File: src/rtl/mem_access_unit.sv
// mem_access_unit: MEM stage that issues aligned loads/stores to a handshaked data memory,
// stalls the pipeline until ack, and registers the MEM/WB payload.
module mem_access_unit (
    input  logic        clk,
    input  logic        reset,
    input  logic [31:0] AluRes_i,
    input  logic [31:0] WrData_i,
    input  logic        MemWr_i,
    input  logic [1:0]  MemtoReg_i,
    input  logic        RegWr_i,
    input  logic [4:0]  Rf_i,
    input  logic [31:0] Ins_i,
    output logic        mem_req_o,
    output logic        mem_we_o,
    output logic [31:0] mem_addr_o,
    output logic [31:0] mem_wdata_o,
    input  logic        mem_ack_i,
    input  logic [31:0] mem_rdata_i,
    output logic        stall_o,
    output logic [31:0] AluRes_o,
    output logic [31:0] MemData_o,
    output logic [31:0] Ins_o,
    output logic        RegWr_o,
    output logic [1:0]  MemtoReg_o,
    output logic [4:0]  Rf_o,
    output logic        valid_o,
    output logic        exc_o
);
    typedef enum logic {IDLE, BUSY} state_t;

    state_t      state_q, state_d;
    logic        req_q, req_d, we_q, we_d, reg_wr_q, reg_wr_d, valid_q, valid_d, exc_q, exc_d;
    logic [31:0] addr_q, addr_d, wdata_q, wdata_d, alu_q, alu_d, mdata_q, mdata_d, ins_q, ins_d;
    logic [1:0]  m2r_q, m2r_d;
    logic [4:0]  rf_q, rf_d;
    logic        access, aligned, take, stall;

    always_comb begin
        state_d  = state_q;
        req_d    = req_q;
        we_d     = we_q;
        addr_d   = addr_q;
        wdata_d  = wdata_q;
        alu_d    = alu_q;
        mdata_d  = mdata_q;
        ins_d    = ins_q;
        reg_wr_d = reg_wr_q;
        m2r_d    = m2r_q;
        rf_d     = rf_q;
        valid_d  = valid_q;
        exc_d    = exc_q;
        stall    = 1'b0;
        take     = 1'b0;
        access   = MemWr_i || (MemtoReg_i == 2'b01);
        aligned  = (AluRes_i[1:0] == 2'b00);
        if (state_q == IDLE) begin
            if (access && aligned) begin
                stall    = 1'b1;
                state_d  = BUSY;
                req_d    = 1'b1;
                we_d     = MemWr_i;
                addr_d   = {AluRes_i[31:2], 2'b00};
                wdata_d  = WrData_i;
                valid_d  = 1'b0;
                reg_wr_d = 1'b0;
                exc_d    = 1'b0;
            end else begin
                take     = 1'b1;
                exc_d    = access;
                reg_wr_d = RegWr_i && !access;
                mdata_d  = '0;
            end
        end else if (mem_ack_i) begin
            // EX/MEM is held by the stall, so the live inputs are still this access's payload
            take     = 1'b1;
            exc_d    = 1'b0;
            reg_wr_d = RegWr_i;
            mdata_d  = we_q ? 32'd0 : mem_rdata_i;
            state_d  = IDLE;
            req_d    = 1'b0;
            we_d     = 1'b0;
            addr_d   = '0;
            wdata_d  = '0;
        end else begin
            stall    = 1'b1;
            valid_d  = 1'b0;
            reg_wr_d = 1'b0;
            exc_d    = 1'b0;
        end
        if (take) begin
            alu_d   = AluRes_i;
            ins_d   = Ins_i;
            rf_d    = Rf_i;
            m2r_d   = (MemtoReg_i == 2'b11) ? 2'b00 : MemtoReg_i;
            valid_d = 1'b1;
        end
    end

    always_ff @(posedge clk or negedge reset) begin
        if (!reset) begin
            state_q  <= IDLE;
            req_q    <= 1'b0;
            we_q     <= 1'b0;
            addr_q   <= '0;
            wdata_q  <= '0;
            alu_q    <= '0;
            mdata_q  <= '0;
            ins_q    <= '0;
            reg_wr_q <= 1'b0;
            m2r_q    <= 2'b00;
            rf_q     <= '0;
            valid_q  <= 1'b0;
            exc_q    <= 1'b0;
        end else begin
            state_q  <= state_d;
            req_q    <= req_d;
            we_q     <= we_d;
            addr_q   <= addr_d;
            wdata_q  <= wdata_d;
            alu_q    <= alu_d;
            mdata_q  <= mdata_d;
            ins_q    <= ins_d;
            reg_wr_q <= reg_wr_d;
            m2r_q    <= m2r_d;
            rf_q     <= rf_d;
            valid_q  <= valid_d;
            exc_q    <= exc_d;
        end
    end

    assign stall_o     = reset && stall;
    assign mem_req_o   = req_q;
    assign mem_we_o    = we_q;
    assign mem_addr_o  = addr_q;
    assign mem_wdata_o = wdata_q;
    assign AluRes_o    = alu_q;
    assign MemData_o   = mdata_q;
    assign Ins_o       = ins_q;
    assign RegWr_o     = reg_wr_q;
    assign MemtoReg_o  = m2r_q;
    assign Rf_o        = rf_q;
    assign valid_o     = valid_q;
    assign exc_o       = exc_q;
endmodule

File: config.mk
export PLATFORM = asap7
export DESIGN_NAME = mem_access_unit
export DESIGN_NICKNAME = d
export VERILOG_FILES = /design/src/rtl/mem_access_unit.sv
export SDC_FILE = /design/constraint.sdc
export NUM_CORES = 1
export LEC_CHECK = 0
export BUFFER_PORTS_ARGS = -buffer_cell BUFx2_ASAP7_75t_R
export CORE_MARGIN = 1
export CORE_UTILIZATION = 55
export CORNER = TC
export DETAILED_ROUTE_END_ITERATION = 6
export GPL_ROUTABILITY_DRIVEN = 0
export PLACE_DENSITY = 0.92
export SYNTH_ARGS = -nofsm -noshare
export SYNTH_HDL_FRONTEND = slang
export SYNTH_SLANG_ARGS = --single-unit
File: constraint.sdc
# times in ps, capacitances in fF
create_clock -name clk -period 390 [get_ports clk]
set_input_delay 78 -clock clk [delete_from_list [all_inputs] [get_ports clk]]
set_output_delay 78 -clock clk [all_outputs]
set_load 2 [all_outputs]
==> flow_summary.toml, run 1 <==
[synthesis]
synthArstFlopShare = 1.00
synthXorXnorAreaFrac = 0
ys_seq_elements = 171
syn_area_um2 = 117
yosys.area_share.simple = 0.156
synth_comb_area_leader = "compound AO/OA/AOI/OAI gates"
yosysWarnings = 1
ys_seq_area_frac = 0.553
synth_compound_gate_area_share = 0.178
netlist_instances = 787
synth_cell_types = 26
ys.flop_type = "DFFASRHQNx1"
yosys.area_share.adder = 0
avgSynthCellArea_um2 = 0.149

[setup_path]
critical_path.max_fanout = 36
start_kind = "flip-flop"
crit_arrival_ps = 283
cp.required_ps = 312
setup.worst_path.end_class = "primary output"
path_class = "reg -> out"
slowest_delay_ps = 67
timing.critical_path.buf_inv = 1
path_cells = "AND2x4 > AO21x2 > AND2x2 > BUFx2"
critPathSlowestCell = "DFFASRHQNx1"
crit_family = "flip-flops"

[grt]
grt_pass1_wl_mm = 4.31
track_usage = 0.120
grt_max_degree = 172
grt-ovfl-total = 0
grt_pass1_vias = 8492

[floorplan]
coreArea_um2 = 208
fp.dieH_um = 16.6
initial_core_util = 0.564
boundaryPins = 313
die_x_um = 16.6
rows = 53
die_area_um2 = 276

[layout]
post_route_cells_drive_above_1_share = 0.444
final_util = 0.736
area_growth_pct = 30.5
layout_common_cells = "311 x BUFx2, 172 x INVx1, 171 x DFFASRHQNx1, 171 x TIEHIx1, 69 x AND2x2"
n_antenna_cell = 0
final_nets = 1380
layout.cells.most_common = "BUFx2"

[sta]
timing.fmax_mhz = 2770
setup_viol = 0
min_period_ps = 361
slew_violations = 0
grt_setup_unrepaired = "false"
hold_ws_ps = 8.87
fin_crit_sh = 0.926
tns_ps = 0
max-slew-margin-rel = 0.500
worst_pin_slew_ps = 160
finalHoldViolCount = 0
fin_skew_ps = 4.69

[hold_path]
hp-class = "in -> reg"

[drt]
vias = 9084
ant_nets = 0
drt-pass1-iter-count = 4
drtIter0Drc = 227
wire_per_inst_um = 2.06
routed_wl_mm = 2.80
routed_via_density = 6.68
route.detailed.drc = 0

[clocking]
worstSkewPairLatency_ps = 82
clockRootBuffer = "BUFx4"
cts_resized = 0
clk_pin_slew_worst_paths_ps = 18
cts_setup_buffers = 1
cts_buffers = 17
cts_tree = "done"
ctsHoldBuffers = 0
cts_num_sinks = 171
cts_buffer_depth = 2
htreeDepth = 4

[job]
maxCapViolCount = 0

[power]
p_leak_nw = 102
peakVddDrop_v = 0.00384
p_per_area_nw_per_um2 = 8830

[run_status]
outcome = "finished clean"

[placed_design]
port_buffers = 310
dpl.hpwl_mm = 2.02
-- metrics by stage --
stage                     area, um^2  cells  setup slack (ps)  power (W)
after floorplan                  125    958               113   0.000793
after global placement           147   1325              64.3   0.000924
after detailed placement         147   1325              59.8   0.000929
after global routing             153   1359              18.0    0.00139
final                            153   1359              28.7    0.00135
after CTS                        153   1358              25.4    0.00135
-- per-layer routing --
metal	global-route usage	vias up	routed length [um]
M3	0.228	777	1330
M7	0	-	0
M6	0	0	0
M4	0.0474	189	377
M2	0.276	4874	938
M5	0.0452	2	152
M1	-	3242	-
-- cell type report --
type | count | area [um^2]
clock buffer | 20 | 3.72
clock inverter | 12 | 2.29
fill | 1034 | 54.8
inverter | 174 | 7.64
multi-input combinational | 378 | 39.1
sequential | 171 | 64.8
tap | 106 | 3.09
tie | 173 | 7.57
timing repair buffer | 325 | 24.8
-- synth_stat cells (8+ instances only) --
| library cell | n | area (um^2) |
|---|---|---|
| AND2x2 | 69 | 6.04 |
| AND3x1 | 66 | 5.77 |
| AO21x2 | 62 | 6.33 |
| AO22x1 | 9 | 1.18 |
| AO22x2 | 60 | 8.75 |
| AO32x1 | 32 | 3.73 |
| BUFx2 | 39 | 2.84 |
| BUFx4f | 8 | 0.933 |
| BUFx6f | 8 | 1.17 |
| DFFASRHQNx1 | 171 | 64.8 |
| INVx1 | 172 | 7.52 |
| NOR2x1 | 65 | 5.69 |
-- registers in the layout, summed over array words and instances (netlist names), 2 cells and up --
name and count:
AluRes_o 32, Ins_o 32, MemData_o 32, mem_wdata_o 32, mem_addr_o 30, Rf_o 5, MemtoReg_o 2
-- final timing paths --
| path | from | to | slack, ps | depth (start not counted) |
|---|---|---|---|---|
| min in group asynchronous | reset | mem_wdata_o[5] | 10 | 2 |
| max in group asynchronous | reset | AluRes_o[9] | 215 | 3 |
| worst min register to register | mem_req_o | mem_req_o | 57 | 1 |
| worst min-delay path | RegWr_i | RegWr_o | 9 | 2 |
| worst max-delay path | state_q | stall_o | 29 | 4 |
| worst max register to register | state_q | AluRes_o[2] | 94 | 4 |
-- power by group --
| group | switching, W | total, W | internal, W |
|---|---|---|---|
| combinational | 0.000207 | 0.000398 | 0.000190 |
| clock | 0.000213 | 0.000427 | 0.000214 |
| sequential | 0.0000406 | 0.000527 | 0.000486 |
| total | 0.000460 | 0.00135 | 0.000891 |
-- cell families after synthesis --
logic type / Yosys count
AOI/OAI and AO/OA: 171
other: 2
and+or+nand+nor: 207
buffers and inverters: 236
DFF: 171
Note: power is estimated with default switching activity, not from simulation.
==> run 2, diff against run 1 <==
--- a/config.mk
+++ b/config.mk
@@ -7,11 +7,12 @@
 export LEC_CHECK = 0
 export BUFFER_PORTS_ARGS = -buffer_cell BUFx2_ASAP7_75t_R
 export CORE_MARGIN = 1
-export CORE_UTILIZATION = 55
+export CORE_UTILIZATION = 52
 export CORNER = TC
 export DETAILED_ROUTE_END_ITERATION = 6
 export GPL_ROUTABILITY_DRIVEN = 0
-export PLACE_DENSITY = 0.92
+export PLACE_DENSITY = 0.88
+export SKIP_LAST_GASP = 1
 export SYNTH_ARGS = -nofsm -noshare
 export SYNTH_HDL_FRONTEND = slang
 export SYNTH_SLANG_ARGS = --single-unit
==> constraint.sdc (replaced) <==
# times in ps, capacitances in fF
create_clock -name clk -period 335 [get_ports clk]
set_input_delay 67 -clock clk [delete_from_list [all_inputs] [get_ports clk]]
set_output_delay 67 -clock clk [all_outputs]
set_load 2 [all_outputs]
==> flow_summary.toml, run 2 (synthesis results as in run 1) <==
[floorplan]
boundaryPins = 313
fp.dieH_um = 17.0
rows = 55
initial_core_util = 0.528
die_x_um = 17.0
die_area_um2 = 290
coreArea_um2 = 222

[sta]
fin_crit_sh = 0.973
tns_ps = 0
finalHoldViolCount = 0
max-slew-margin-rel = 0.525
slew_violations = 0
grt_setup_unrepaired = "false"
setup_viol = 0
fin_skew_ps = 5.68
min_period_ps = 326
timing.fmax_mhz = 3070
worst_pin_slew_ps = 152

[layout]
layout_common_cells = "310 x BUFx2, 172 x INVx1, 171 x DFFASRHQNx1, 171 x TIEHIx1, 69 x AND2x2"
n_antenna_cell = 0
final_nets = 1387
area_growth_pct = 31.0
layout.cells.most_common = "BUFx2"
final_util = 0.691
post_route_cells_drive_above_1_share = 0.447
final_cell_area_um2 = 154

[drt]
vias = 9014
route.detailed.drc = 0
drtIter0Drc = 192
drt-pass1-iter-count = 4
routed_via_density = 6.58
ant_nets = 0
wire_per_inst_um = 2.05
routed_wl_mm = 2.81

[setup_path]
setup.worst_path.end_class = "primary output"
rr_startpoint = "state_q"
rr_endpoint = "Ins_o[18]"
path_class = "reg -> out"
start_kind = "flip-flop"
setup.worst_path.start = "state_q"
rrSetupSlack_ps = 52
crit_arrival_ps = 259
endpoint = "stall_o"
r2r_cells = 5
critical_path.max_fanout = 4
cp.required_ps = 268

[clocking]
clk_pin_slew_worst_paths_ps = 19
htreeDepth = 4
cts_buffers = 17
clockRootBuffer = "BUFx4"
cts_num_sinks = 171
worstSkewPairLatency_ps = 84
cts_resized = 0
cts_buffer_depth = 2
cts_tree = "done"

[power]
switching_share = 0.328
power_frac_comb = 0.290
finalPower_w = 0.00161
power_frac_seq = 0.382
p_sw_w = 0.000527
p_per_area_nw_per_um2 = 10500
power_frac_clock = 0.329
p_leak_nw = 104
p_int_w = 0.00108
peakVddDrop_v = 0.00493

[grt]
grtUsagem2 = 0.261
grt-ovfl-total = 0
top_usage_layer = "M2"
use_m4 = 0.0533
grt_pass1_vias = 8378
grt_max_degree = 172
grtUsagem3 = 0.218
track_usage = 0.116
grt_pass1_wl_mm = 4.30

[run_status]
outcome = "finished clean"

[job]
maxCapViolCount = 0

[hold_path]
hp-class = "in -> async"

[placed_design]
dpl_cell_area_um2 = 147
port_buffers = 310
dpl.hpwl_mm = 2.04
[run 2: cell types whose count changed in the layout (fill, tap and decap cells not counted)]
cell,delta
BUFx10,+2
CKINVDCx5p33,-5
INVx5,-1
BUFx8,+4
INVx6,+1
BUFx3,+3
CKINVDCx6p67,+1
BUFx2,-1
INVx4,+1
BUFx6f,+2
[run 2: layout make-up]
cell class,count,area (um^2)
Clock buffer,23,4.48
Clock inverter,9,1.14
Fill cell,1160,68.5
Tap cell,110,3.21
Inverter,174,7.64
Sequential cell,171,64.8
Tie cell,173,7.57
Timing Repair Buffer,332,25.6
Multi-Input combinational cell,378,39.1
[run 2: per-layer routing]
layer	wire length, um	vias to the layer above	share of wire
M7	0	-	0
M6	0	0	0
M5	200	0	0.071
M4	427	203	0.15
M3	1280	809	0.45
M2	900	4746	0.32
M1	-	3256	-
[run 2: power groups by stage]
stage / Clock [W] / Combinational [W] / Sequential [W]
6_report: 0.000528 / 0.000466 / 0.000614
5_1_grt: 0.000549 / 0.000488 / 0.000618
4_1_cts: 0.000532 / 0.000464 / 0.000614
3_5_place_dp: 0 / 0.000461 / 0.000624
3_3_place_gp: 0 / 0.000457 / 0.000623
2_1_floorplan: 0 / 0.000306 / 0.000618
[run 2: how the worst min path moves through the flow]
stage	to	slack (ps)	depth (start not counted)
final	mem_wdata_o[2]	3	2
after global routing	MemData_o[19]	2	2
after CTS	MemData_o[12]	4	2
after detailed placement	MemtoReg_o[1]	58	1
after global placement	mem_req_o	57	1
after floorplan	AluRes_o[0]	46	0
[run 2: stage by stage]
step           setup WS [ps]  hold slack, ps  cells
3_3_place_gp            55.9            56.9   1331
5_1_grt               0.0356            1.55   1370
3_5_place_dp            49.4            58.3   1331
6_report                8.97            3.48   1370
4_1_cts                0.385            3.93   1366
2_1_floorplan           80.1            45.8    958
[run 2: what timing repair did]
item / in CTS / in global routing
gates cloned: 0 / 0
hold buffers: 1 / 0
setup buffers: 2 / 3
pin swaps: 1 / 1
setup endpoints to repair: 1 / 1
hold endpoints to repair: 1 / 0
[run 2: worst max-delay path: stages, from the launching register on]
cell and delay [ps]:
DFFASRHQNx1 76, AND2x4 31, AO21x2 26, AND2x2 20, BUFx2 21
==> run 3, diff against run 2 <==
--- a/config.mk
+++ b/config.mk
@@ -7,11 +7,11 @@
 export LEC_CHECK = 0
 export BUFFER_PORTS_ARGS = -buffer_cell BUFx2_ASAP7_75t_R
 export CORE_MARGIN = 1
-export CORE_UTILIZATION = 52
+export CORE_UTILIZATION = 47
 export CORNER = TC
 export DETAILED_ROUTE_END_ITERATION = 6
 export GPL_ROUTABILITY_DRIVEN = 0
-export PLACE_DENSITY = 0.88
+export PLACE_DENSITY = 0.85
 export SKIP_LAST_GASP = 1
 export SYNTH_ARGS = -nofsm -noshare
 export SYNTH_HDL_FRONTEND = slang
==> constraint.sdc (replaced) <==
# times in ps, capacitances in fF
create_clock -name clk -period 260 [get_ports clk]
set_input_delay 52 -clock clk [delete_from_list [all_inputs] [get_ports clk]]
set_output_delay 52 -clock clk [all_outputs]
set_load 2 [all_outputs]
==> flow_summary.toml, run 3 (synthesis results as in run 1) <==
[layout]
layout.cells.most_common = "BUFx2"
post_route_cells_drive_above_1_share = 0.502
final_nets = 1524
n_fill_cell = 1138
area_growth_pct = 40.3
layout_common_cells = "436 x BUFx2, 172 x INVx1, 171 x DFFASRHQNx1, 171 x TIEHIx1, 68 x AND2x2"
n_antenna_cell = 0
final_cell_area_um2 = 164

[clocking]
cts_tree = "done"
cts_buffers = 17
clockRootBuffer = "BUFx4"
clk_pin_slew_worst_paths_ps = 18
worstSkewPairLatency_ps = 86
cts_buffer_depth = 2
cts_num_sinks = 171
htreeDepth = 4

[setup_path]
critPathSlowestCell = "DFFASRHQNx1"
path_class = "reg -> out"
start_kind = "flip-flop"
path_cells = "BUFx3 > NOR2x2 > AO21x2 > AND2x4 > BUFx6f"
setup.worst_path.end_class = "primary output"
slowest_delay_ps = 69
critical_path.max_fanout = 3
crit_arrival_ps = 260
cp.required_ps = 208

[power]
p_per_area_nw_per_um2 = 12700
finalPower_w = 0.00209
p_leak_nw = 114
peakVddDrop_v = 0.00554

[drt]
wire_per_inst_um = 2.05
routed_via_density = 6.49
ant_nets = 0
routed_wl_mm = 3.10
vias = 9821
route.detailed.drc = 0
drt-pass1-iter-count = 4
drtIter0Drc = 242

[grt]
grt_max_degree = 84
grt-ovfl-total = 0
track_usage = 0.113
grt_pass1_wl_mm = 4.65
grt_pass1_vias = 8876

[sta]
grt_setup_unrepaired = "true"
setup_ws_ps = -51.8
fin_crit_sh = 1.20
fin_skew_ps = 8.01
worst_pin_slew_ps = 223
min_period_ps = 312
finalHoldViolCount = 0
timing.fmax_mhz = 3210
setup_viol = 1
max-slew-margin-rel = 0.303
slew_violations = 0

[floorplan]
coreArea_um2 = 247
rows = 58
die_area_um2 = 317
die_x_um = 17.8
initial_core_util = 0.475
boundaryPins = 313
fp.dieH_um = 17.8

[run_status]
outcome = "finished, violations left"
violations = "negative setup slack"

[placed_design]
dpl_cell_area_um2 = 149
dpl.hpwl_mm = 2.12
port_buffers = 310

[job]
maxCapViolCount = 0

[hold_path]
hp-class = "in -> reg"
## run 3: changes by cell type in the layout (fill, tap and decap cells not counted), moves of 2 or more
cell          delta
BUFx3            +6
BUFx2          +126
CKINVDCx5p33     +3
BUFx6f           +5
BUFx12f          +2
BUFx10           -4
## run 3: power breakdown
part | switching, W | leakage, nW | internal (W)
Sequential | 0.0000604 | 28.2 | 0.000729
Clock | 0.000323 | 7.32 | 0.000336
Combinational | 0.000326 | 79.0 | 0.000319
Total | 0.000709 | 114 | 0.00138
## run 3: worst paths after layout
path | start | depth (start not counted) | slack (ps) | end
setup / recovery | state_q | 5 | -52 | stall_o
hold / removal | mem_rdata_i[8] | 3 | 3 | MemData_o[8]
setup reg to reg | state_q | 6 | 0.2 | Rf_o[4]
hold reg to reg | mem_req_o | 1 | 56 | mem_req_o
max in group asynchronous | reset | 4 | 151 | Ins_o[17]
min in group asynchronous | reset | 4 | 16 | mem_wdata_o[5]
## run 3: layout make-up
type | instances | area, um^2 | area share
sequential | 171 | 64.8 | 0.394
multi-input combinational | 378 | 39.3 | 0.239
timing repair buffer | 469 | 35.8 | 0.218
inverter | 174 | 7.64 | 0.0464
tie | 173 | 7.57 | 0.0460
clock buffer | 20 | 3.89 | 0.0237
tap | 116 | 3.38 | 0.0206
clock inverter | 12 | 2.10 | 0.0128
## run 3: what timing repair did
item	4_1_cts	5_1_grt
hold endpoints to repair	80	61
gates resized for setup	2	6
setup buffers	2	0
hold buffers	76	52
setup endpoints to repair	1	49
## run 3: worst max-delay path, delay by kind of cell, from the launching register on
family | cells | cell delay [ps]
AOI/OAI and AO/OA | 1 | 29
and+or+nand+nor | 2 | 31
buffers and inverters | 2 | 44
DFF | 1 | 69
## run 3: through the flow
step	worst slack (ps)	setup TNS [ps]	cells	hold slack [ps]	util
floorplan	25.3	0	958	30.8	-
global placement	10.2	0	1351	56.2	0.602
detailed placement	7.81	0	1351	56.1	0.602
CTS	-52.1	-52.1	1461	0.0403	0.649
global route	-59.2	-104	1513	-0.0986	0.666
finish	-51.8	-51.8	1513	2.51	0.666
## run 3: per-layer routing
layer | track usage | routed length, um | vias up
M1 | - | - | 3530
M4 | 0.0369 | 399 | 196
M3 | 0.224 | 1550 | 880
M6 | 0 | 0 | 0
M7 | 0 | 0 | -
M5 | 0.0402 | 166 | 0
M2 | 0.258 | 981 | 5215
